[config.mk]
export PLATFORM = asap7
export DESIGN_NAME = axi_route_tracker
export DESIGN_NICKNAME = d
export VERILOG_FILES = /design/src/rtl/axi_route_tracker.sv
export SDC_FILE = /design/constraint.sdc
export NUM_CORES = 1
export LEC_CHECK = 0
export BUFFER_PORTS_ARGS = -buffer_cell BUFx2_ASAP7_75t_R
export CAP_MARGIN = 0
export CORE_ASPECT_RATIO = 1.1
export CORE_MARGIN = 1.2
export CORE_UTILIZATION = 30
export CORNER = TC
export DETAILED_ROUTE_END_ITERATION = 6
export SLEW_MARGIN = 0
export SYNTH_ARGS = -nofsm -noshare
export SYNTH_HDL_FRONTEND = slang
export SYNTH_SLANG_ARGS = --single-unit
[constraint.sdc]
# times in ps, capacitances in fF
create_clock -name ACLK -period 290 [get_ports ACLK]
set_clock_uncertainty 5 [all_clocks]
set_input_delay 58 -clock ACLK [delete_from_list [all_inputs] [get_ports ACLK]]
set_output_delay 58 -clock ACLK [all_outputs]
set_load 1 [all_outputs]
[src/rtl/axi_route_tracker.sv]
// In-order slave-index FIFO for one AXI address/response channel pair: records the decoded
// slave on each address handshake and steers the response channel from the FIFO head.
module axi_route_tracker #(
    parameter int SlaveCount      = 7,
    parameter int SelSlaveCount   = 3,
    parameter int Depth           = 4,
    parameter int DefaultSlaveIdx = SlaveCount - 1,
    parameter int LastMode        = 1
) (
    input  logic                           ACLK,
    input  logic                           ARESETn,
    input  logic [SlaveCount-1:0]          VALID_Slave,
    input  logic                           AddrHandShake,
    input  logic                           RespHandShake,
    input  logic                           RespLast,
    output logic [SelSlaveCount-1:0]       sel_AddrSlave,
    output logic [SelSlaveCount-1:0]       sel_RespSlave,
    output logic                           RespRouteValid,
    output logic                           AddrStall,
    output logic [$clog2(Depth+1)-1:0]     Outstanding,
    output logic                           OverflowErr,
    output logic                           UnderflowErr
);

    localparam int PtrW = (Depth > 1) ? $clog2(Depth) : 1;
    localparam int CntW = $clog2(Depth + 1);
    localparam logic [SelSlaveCount-1:0] DefIdx  = SelSlaveCount'(DefaultSlaveIdx);
    localparam logic [CntW-1:0]          FullCnt = CntW'(Depth);
    localparam logic [PtrW-1:0]          LastPtr = PtrW'(Depth - 1);

    logic [SelSlaveCount-1:0] mem [Depth];
    logic [PtrW-1:0]          rd_ptr, wr_ptr, rd_nxt, wr_nxt;
    logic [CntW-1:0]          cnt, cnt_nxt;
    logic [SelSlaveCount-1:0] head, head_nxt;
    logic                     empty, full, last_ok, pop_req, pop_acc, push_acc;

    // NOTE: every always_comb output gets a default first so no path can infer a latch.
    always_comb begin
        sel_AddrSlave = DefIdx;
        if ($countones(VALID_Slave) == 1) begin
            for (int i = 0; i < SlaveCount; i++) begin
                if (VALID_Slave[i]) sel_AddrSlave = SelSlaveCount'(i);
            end
        end
    end

    assign empty    = (cnt == '0);
    assign full     = (cnt == FullCnt);
    assign last_ok  = (LastMode == 0) ? 1'b1 : RespLast;
    assign pop_req  = RespHandShake & last_ok;
    assign pop_acc  = pop_req & ~empty;
    // A pop frees the slot in the same cycle, so a full FIFO still accepts a paired push.
    assign push_acc = AddrHandShake & (~full | pop_acc);

    assign rd_nxt = pop_acc  ? ((rd_ptr == LastPtr) ? '0 : rd_ptr + 1'b1) : rd_ptr;
    assign wr_nxt = push_acc ? ((wr_ptr == LastPtr) ? '0 : wr_ptr + 1'b1) : wr_ptr;

    always_comb begin
        cnt_nxt = cnt;
        if (push_acc && !pop_acc)      cnt_nxt = cnt + 1'b1;
        else if (pop_acc && !push_acc) cnt_nxt = cnt - 1'b1;
    end

    // Next head: the slot being written this cycle must be forwarded, it is not in mem yet.
    always_comb begin
        head_nxt = DefIdx;
        if (cnt_nxt != '0) begin
            if (push_acc && (rd_nxt == wr_ptr)) head_nxt = sel_AddrSlave;
            else                                head_nxt = mem[rd_nxt];
        end
    end

    // NOTE: storage has no reset; an entry is only read after it has been written.
    always_ff @(posedge ACLK) begin
        if (push_acc) mem[wr_ptr] <= sel_AddrSlave;
    end

    // NOTE: sequential state uses non-blocking assignments so all registers see pre-edge values.
    always_ff @(posedge ACLK or negedge ARESETn) begin
        if (!ARESETn) begin
            rd_ptr       <= '0;
            wr_ptr       <= '0;
            cnt          <= '0;
            head         <= DefIdx;
            OverflowErr  <= 1'b0;
            UnderflowErr <= 1'b0;
        end else begin
            rd_ptr <= rd_nxt;
            wr_ptr <= wr_nxt;
            cnt    <= cnt_nxt;
            head   <= head_nxt;
            if (AddrHandShake && full && !pop_acc) OverflowErr  <= 1'b1;
            if (pop_req && empty)                  UnderflowErr <= 1'b1;
        end
    end

    assign sel_RespSlave  = head;
    assign Outstanding    = cnt;
    assign RespRouteValid = ~empty;
    assign AddrStall      = full;

endmodule

==> impl_metrics.ini, run 1 <==
[run_status]
status = finished with violations
violations = negative setup slack

[detailed_routing]
via_count = 1616
wl_m2_um = 159
drc = 0
wl_m3_um = 203
wl_m4_um = 26
drt_pre_antenna_iters = 3
viasPerCell = 5.61
drtIter0Drc = 19
postRouteAntennaNets = 0
drt-total-wl_um = 404
wl_per_cell_um = 1.40

[synth]
synth_warnings = 1
synth_top_area_frac = 0.211
avgSynthCellArea_um2 = 0.133
synth_area_leaders = DFFASRHQNx1 (21%), DFFHQNx1 (16%), OA21x2 (9.4%)
synth_top_cell_by_area = DFFASRHQNx1
synth_comb_area_leader = compound AO/OA/AOI/OAI gates
yosysUniqueCellTypes = 30
yosys.area_share.simple = 0.212
ys_seq_elements = 24
ys_top_cells_by_count = INVx1 (21), OA21x2 (20), NAND2x1 (19)
synth-adder-area-share = 0.00945
ys.flop_type = DFFHQNx1
synthCells = 162
synth_compound_area_frac = 0.296
synthArstFlopShare = 0.500
syn_area_um2 = 21.6
synthXorXnorAreaFrac = 0.0445
yosysMostFrequentCell = INVx1
ys_seq_area_frac = 0.372

[setup_path]
rr_worst_depth = 8
worstReg2RegStart = Outstanding[0]
end_kind = output pin
rrSetupSlack_ps = 12
critPathLaunchType = input pin
crit_fanout = 3
crit_required_ps = 227
critPathKind = input pin to output pin
crit_start = VALID_Slave[3]
arrival_ps = 275
r2r-end = sel_RespSlave[0]
endpoint = sel_AddrSlave[1]

[power_and_ir_drop]
ir_drop_mv = 3.73
p_leak_nw = 23.3
total_power_uw = 579
p_per_area_nw_per_um2 = 20000

[grt]
grt-busiest-layer = M2
grtUsagem2 = 0.0930
grt_pass1_vias = 1495
grt_pass1_wl_um = 664
grt_util_m3 = 0.0901
grt_max_degree = 14
grt_util_all_layers = 0.0430
grt_overflow = 0
m4_usage = 0.0112

[job]
maxCapViolCount = 0

[sta]
rsz0062_at_grt = true
max_freq_ghz = 2.95
finalCriticalPeriod_ps = 338
max-slew-margin-rel = 0.812
final-hold-violation-count = 0
final-setup-viol-count = 3
slew_violations = 0
fin_crit_sh = 1.17
finalWorstSetupSlack_ps = -48.5
fin_setup_tns_ps = -122
worstMarginPinSlew_ps = 60.2

[floorplanning]
die_h_um = 11.3
die-area_um2 = 119
start_util = 0.311
die_w_um = 10.5
pin_count = 25
coreArea_um2 = 69.5
rows = 32

[worst_hold_path]
hp-class = input pin to asynchronous set/reset pin

[finish]
n_antenna_cell = 0
multi_input_area_um2 = 12.4
area_delta_synth_final_pct = 34.1
layoutNonFillerInstCount = 288
num-nets-final = 238
final_cell_area_um2 = 29.0
final-seq-area_um2 = 8.05
utilization = 0.417
fill_cells = 347
layout-drive-gt1-share = 0.455

[placed_design]
place.gp.congestion = 0.557
dpl.hpwl_um = 320
place_inst = 272
port_buffers = 24
post_dp_cell_area_um2 = 26.8

[clocking]
cts_tree = done
cts_root_buf = BUFx2
cts.clk_slew.worst_paths_ps = 41
clk_latency_ps = 49
htree_levels = 1
clock_sinks = 24
clock_path_buffers = 2
cts-buffers-inserted = 3
[report_power, final]
part	internal (mW)	switching (mW)	leakage [nW]
sequential	0.162	0.0288	4.85
combinational	0.179	0.163	18.1
clock	0.0170	0.0298	0.341
[how the worst min path moves through the flow]
| stage | to | slack (ps) | depth (start not counted) |
|---|---|---|---|
| after global routing | Outstanding[2] | 13 | 2 |
| after global placement | OverflowErr | 51 | 1 |
| final | sel_RespSlave[0] | 13 | 2 |
| after floorplan | sel_RespSlave[1] | 26 | 0 |
| after detailed placement | OverflowErr | 51 | 1 |
| after CTS | Outstanding[1] | 13 | 2 |
[cells by family (layout without fill, tap and decap cells)]
group / after synthesis / in the layout
compound gates: 55 / 55
simple gates: 49 / 49
buf+inv: 26 / 77
flops: 24 / 24
xor+xnor: 6 / 6
fa+ha+maj: 1 / 1
other cells: 1 / 12
[critical path, cell delays in order]
cell and delay [ps]:
BUFx12f 13, FAx1 56, BUFx3 27, AND2x2 20, AO32x1 36, OA211x2 37
INVx2 10, BUFx3 17
[what timing repair did]
| action | 4_1_cts | 5_1_grt |
|---|---|---|
| setup endpoints to repair | 5 | 6 |
| resized for setup | 14 | 4 |
| pin swaps | 4 | 5 |
| cloned | 0 | 0 |
| endpoints found under the hold margin | 10 | 0 |
| hold buffers | 1 | 0 |
| setup buffers | 4 | 7 |
[cell type report]
cell class,instances,share of cell area
flip-flops and latches,24,0.278
clock buffers,4,0.0116
well taps,64,0.0644
tie cells,12,0.0181
multi-input cells,111,0.427
repair buffers,51,0.165
inverters,22,0.0362
[stage by stage]
| stage | hold slack (ps) | setup WS [ps] |
|---|---|---|
| 2_1_floorplan | 26.3 | -16.0 |
| 3_3_place_gp | 51.2 | -61.9 |
| 3_5_place_dp | 51.3 | -66.6 |
| 4_1_cts | 12.8 | -47.7 |
| 5_1_grt | 12.5 | -59.2 |
| 6_report | 13.1 | -48.5 |
[registers in the layout, summed over array words and instances, names as in the netlist]
name and cells:
rd_ptr 2, UnderflowErr 1, sel_RespSlave 3, mem 12, wr_ptr 2, OverflowErr 1
Outstanding 3
[routing by layer]
metal,share of wire,vias to the layer above
M1,-,664
M2,0.39,873
M3,0.50,64
M4,0.064,15
M5,0.035,0
M6,0,0
M7,0,-
[placed cells by master, fill, tap and decap left out, types with 2 or more instances in the layout]
cell,n
INVx2,3
XNOR2x2,5
OA31x2,2
DFFASRHQNx1,12
AND2x2,4
BUFx12f,3
BUFx2,22
DFFHQNx1,12
NAND2x1,18
INVx1,18
NOR2x1,6
AOI21x1,10
AND3x1,7
OR2x2,2
AND4x1,3
AOI211x1,6
BUFx3,28
OA211x2,4
OA21x2,20
AO21x1,11
OR4x1,3
TIEHIx1,12
Note: power is estimated with default switching activity, not from simulation.
==> run 2, diff against run 1 <==
--- a/config.mk
+++ b/config.mk
@@ -9,9 +9,10 @@
 export CAP_MARGIN = 0
 export CORE_ASPECT_RATIO = 1.1
 export CORE_MARGIN = 1.2
-export CORE_UTILIZATION = 30
+export CORE_UTILIZATION = 51
 export CORNER = TC
 export DETAILED_ROUTE_END_ITERATION = 6
+export PLACE_DENSITY = 0.77
 export SLEW_MARGIN = 0
 export SYNTH_ARGS = -nofsm -noshare
 export SYNTH_HDL_FRONTEND = slang
==> run 2 against run 1 <==
Effect of this change:
- the run still ends with negative setup slack unresolved
- clock power grew 11%
- largest power group unchanged
- critical endpoint unchanged
- core utilization grew 31 points
- count of clock-buffer cells in the layout is the same
- maximum frequency shrank 0.82%
- critical path depth is the same
- total power grew 3.0%
- sequential power is essentially flat
- final cell count shrank 4.5%
- non-clock buffer count grew 3
- largest cell class unchanged
==> impl_metrics.ini, run 2 (synthesis gave the netlist of run 1 again) <==
[run_status]
status = finished with violations
violations = negative setup slack

[finish]
num-nets-final = 241
largest_reg_flops = 12
utilization = 0.727
area_delta_synth_final_pct = 34.1
final_cell_mix = BUFx3 (28), BUFx2 (22), OA21x2 (20)
final_cell_area_um2 = 29.0
fill_cells = 203
final_common_cell = BUFx3
regMostFlops = mem
n_antenna_cell = 0
layout-drive-gt1-share = 0.463

[setup_path]
critPathLaunchType = input pin
arrival_ps = 278
end_kind = output pin
critPathKind = input pin to output pin
crit_fanout = 4
crit_required_ps = 227
rrSetupSlack_ps = 2

[floorplanning]
start_util = 0.542
coreArea_um2 = 39.9
die_h_um = 9.23
pin_count = 25
die_w_um = 8.61
rows = 24
die-area_um2 = 79.4

[placed_design]
place.gp.congestion = 0.489
dpl.hpwl_um = 338
post_dp_cell_area_um2 = 26.7
port_buffers = 24

[grt]
grt_pass1_wl_um = 720
grt_pass1_vias = 1634
grt_overflow = 0
grt_util_all_layers = 0.0681
grt_max_degree = 14

[clocking]
clock_sinks = 24
clock_path_buffers = 2
cts.clk_slew.worst_paths_ps = 41
htree_levels = 1
cts-buffers-inserted = 3
clk_latency_ps = 50
cts_root_buf = BUFx2
cts_tree = done

[detailed_routing]
drt-total-wl_um = 431
drt_pre_antenna_iters = 4
via_count = 1715
viasPerCell = 6.24
drtIter0Drc = 29
drc = 0
wl_per_cell_um = 1.57
postRouteAntennaNets = 0

[sta]
finalWorstSetupSlack_ps = -51.3
rsz0062_at_grt = true
finalCriticalPeriod_ps = 341
hold_ws_ps = 13.1
slew_violations = 0
max-slew-margin-rel = 0.808
fin_crit_sh = 1.18
fin_setup_tns_ps = -124
final-setup-viol-count = 3
worstMarginPinSlew_ps = 61.5
final-hold-violation-count = 0
max_freq_ghz = 2.93

[job]
maxCapViolCount = 0

[power_and_ir_drop]
ir_drop_mv = 3.80
p_leak_nw = 24.6
total_power_uw = 596
p_per_area_nw_per_um2 = 20600

[worst_hold_path]
hp-class = input pin to asynchronous set/reset pin
-- run 2: timing repair --
item                                    4_1_cts  5_1_grt
pin swaps                                     6       12
gates resized for setup                      15        9
hold buffers                                  1        0
endpoints found under the hold margin        10        0
endpoints found under the setup margin        7        7
setup buffers                                 4        6
-- run 2: final timing paths --
kind | start | end | cells past startpoint
worst max-delay path | VALID_Slave[1] | sel_AddrSlave[1] | 8
worst min-delay path | ARESETn | OverflowErr | 2
worst max register to register | Outstanding[1] | sel_RespSlave[0] | 7
worst min register to register | OverflowErr | OverflowErr | 1
max in group asynchronous | ARESETn | sel_RespSlave[2] | 2
min in group ACLK | AddrHandShake | Outstanding[1] | 2
-- run 2: worst max-delay path, stage by stage --
cell	delay [ps]
BUFx6f	15
FAx1	56
BUFx3	27
AND2x2	20
AO32x1	37
OA211x2	37
INVx2	10
BUFx3	17
-- run 2: area by class of cell --
class	count	area, µm²	area share
Multi-Input combinational cell	111	12.5	0.431
Timing Repair Buffer	54	5.09	0.176
Inverter	22	1.05	0.0362
Tap cell	48	1.40	0.0483
Sequential cell	24	8.05	0.278
Tie cell	12	0.525	0.0181
Clock buffer	4	0.394	0.0136
-- run 2: where the power goes --
part	internal, mW	switching [mW]
clock	0.0223	0.0297
sequential	0.162	0.0310
combinational	0.183	0.168
-- run 2: layer usage --
layer,routed length (µm),GRT usage,vias to the layer above
M1,-,-,670
M2,146,0.137,926
M3,235,0.151,99
M4,35,0.0172,20
M5,13,0.0212,0
M6,0,0,0
M7,0,0,-
-- run 2: metrics by stage --
step           setup WS [ps]  instances
2_1_floorplan          -16.0        173
3_3_place_gp           -59.9        260
3_5_place_dp           -68.1        260
4_1_cts                -48.3        269
5_1_grt                -60.7        275
6_report               -51.3        275
==> run 3, diff against run 2 <==
--- a/config.mk
+++ b/config.mk
@@ -9,10 +9,9 @@
 export CAP_MARGIN = 0
 export CORE_ASPECT_RATIO = 1.1
 export CORE_MARGIN = 1.2
-export CORE_UTILIZATION = 51
+export CORE_UTILIZATION = 39
 export CORNER = TC
 export DETAILED_ROUTE_END_ITERATION = 6
-export PLACE_DENSITY = 0.77
 export SLEW_MARGIN = 0
 export SYNTH_ARGS = -nofsm -noshare
 export SYNTH_HDL_FRONTEND = slang
==> run 3 against run 2 <==
Effect of this change:
- the run still ends with negative setup slack unresolved
- critical path depth unchanged
- maximum frequency decreased by 0.30%
- sequential share of layout area increased by 0.20 points
- via count decreased by 4.9%
- final cell count increased by 2.2%
- critical endpoint unchanged
- count of clock-buffer cells in the layout decreased by 1
- first-iteration DRC count increased by 86%
- sequential power about the same
- die area increased by 22%
==> impl_metrics.ini, run 3 (synthesis gave the netlist of run 1 again) <==
[setup_path]
cp_slowest_cell = FAx1
critPathLaunchType = input pin
crit_fanout = 3
crit_start = VALID_Slave[3]
path_cells = BUFx12f, FAx1, BUFx3, AND2x2, AO32x1, OA211x2, INVx2, BUFx3
slowest_delay_ps = 59
cp_num_buf_inv = 4
critPathKind = input pin to output pin
crit_family = compound AO/OA/AOI/OAI gates
worstReg2RegStart = Outstanding[0]
arrival_ps = 279
end_kind = output pin
crit_required_ps = 227
cpMostUsedCell = BUFx3

[finish]
fill_cells = 297
final_common_cell = BUFx3
largest_reg_flops = 12
n_antenna_cell = 0
final_cell_mix = BUFx3 (27), BUFx2 (22), OA21x2 (20)
layoutNonFillerInstCount = 281
regMostFlops = mem
layout-drive-gt1-share = 0.458
area_delta_synth_final_pct = 33.2
num-nets-final = 239

[power_and_ir_drop]
p_per_area_nw_per_um2 = 19700
total_power_uw = 566
seqPwrFrac = 0.338
power.switching_uw = 223
internal_power_uw = 343
p_leak_nw = 23.6
pwr-share-clk = 0.076
ir_drop_mv = 3.59
power_frac_comb = 0.586
netSwitchingFraction = 0.394

[floorplanning]
rows = 28
die-area_um2 = 96.9
pin_count = 25
die_w_um = 9.50
die_h_um = 10.2
coreArea_um2 = 53.1
start_util = 0.407

[grt]
grt_overflow = 0
grt_util_all_layers = 0.0571
grt_max_degree = 15
grt_pass1_vias = 1610
grt_pass1_wl_um = 722

[sta]
fin_setup_tns_ps = -144
max_freq_ghz = 2.92
worstMarginPinSlew_ps = 66.3
slew_violations = 0
rsz0062_at_grt = true
fin_crit_sh = 1.18
finalCriticalPeriod_ps = 342
final-setup-viol-count = 4
max-slew-margin-rel = 0.793
final-hold-violation-count = 0
finalWorstSetupSlack_ps = -52.3
hold_ws_ps = 12.5

[clocking]
cts_tree = done
htree_levels = 1
cts-buffers-inserted = 3
cts.clk_slew.worst_paths_ps = 43
clk_latency_ps = 50
cts_root_buf = BUFx2
clock_sinks = 24
clock_path_buffers = 2

[detailed_routing]
drc = 0
viasPerCell = 5.80
wl_per_cell_um = 1.52
postRouteAntennaNets = 0
drt_pre_antenna_iters = 3
via_count = 1631
drtIter0Drc = 54
drt-total-wl_um = 426

[job]
maxCapViolCount = 0

[placed_design]
dpl.hpwl_um = 341
port_buffers = 24
place.gp.congestion = 0.540
place_inst = 268
pre_cts_slack_ps = -72.0

[run_status]
violations = negative setup slack
status = finished with violations

[worst_hold_path]
hp-class = input pin to asynchronous set/reset pin
-- run 3: worst paths after layout --
kind,end,slack (ps),cells after the start
setup / recovery,sel_AddrSlave[1],-52,8
hold / removal,OverflowErr,12,2
setup reg to reg,sel_RespSlave[0],11,7
hold reg to reg,OverflowErr,49,1
max in group asynchronous,sel_RespSlave[2],226,2
min in group ACLK,Outstanding[1],28,2
-- run 3: worst register-to-register path, stage by stage (launching register included) --
cell	delay, ps
DFFASRHQNx1	71
AND3x4	37
INVx4	8
AND3x2	38
XNOR2x2	50
AOI211x1	21
AOI211x1	16
AOI211x1	18
-- run 3: repair_timing --
action | 4_1_cts | 5_1_grt
gates resized for setup | 15 | 4
pin swaps | 6 | 5
endpoints found under the hold margin | 10 | 0
setup buffers | 4 | 4
hold buffers | 1 | 0
endpoints found under the setup margin | 7 | 4
gates cloned | 0 | 0
-- run 3: area by class of cell --
| type | count | area (µm²) | area share |
|---|---|---|---|
| multi-input cells | 111 | 12.4 | 0.430 |
| flip-flops and latches | 24 | 8.05 | 0.280 |
| repair buffers | 52 | 4.86 | 0.169 |
| well taps | 56 | 1.63 | 0.0567 |
| inverters | 22 | 1.05 | 0.0365 |
| tie cells | 12 | 0.525 | 0.0182 |
| clock buffers | 3 | 0.219 | 0.00760 |
| clock inverters | 1 | 0.0729 | 0.00253 |
-- run 3: power groups by stage --
| stage | clock network, mW | registers [mW] | logic, mW |
|---|---|---|---|
| 6_report | 0.0429 | 0.191 | 0.332 |
| 5_1_grt | 0.0466 | 0.194 | 0.350 |
| 4_1_cts | 0.0438 | 0.192 | 0.323 |
| 3_5_place_dp | 0 | 0.198 | 0.312 |
| 3_3_place_gp | 0 | 0.198 | 0.310 |
| 2_1_floorplan | 0 | 0.201 | 0.238 |
-- run 3: per-stage QoR --
stage	area [µm²]	utilization
floorplan	22.3	-
global placement	27.0	0.509
detailed placement	27.0	0.509
CTS	28.1	0.530
global route	28.8	0.542
finish	28.8	0.542
-- run 3: layer usage --
metal	up-vias	global-route usage	wire length, µm
M1	666	-	-
M2	885	0.112	149
M3	68	0.129	236
M4	12	0.0183	26
M5	0	0.0147	13
M6	0	0	0
M7	-	0	0
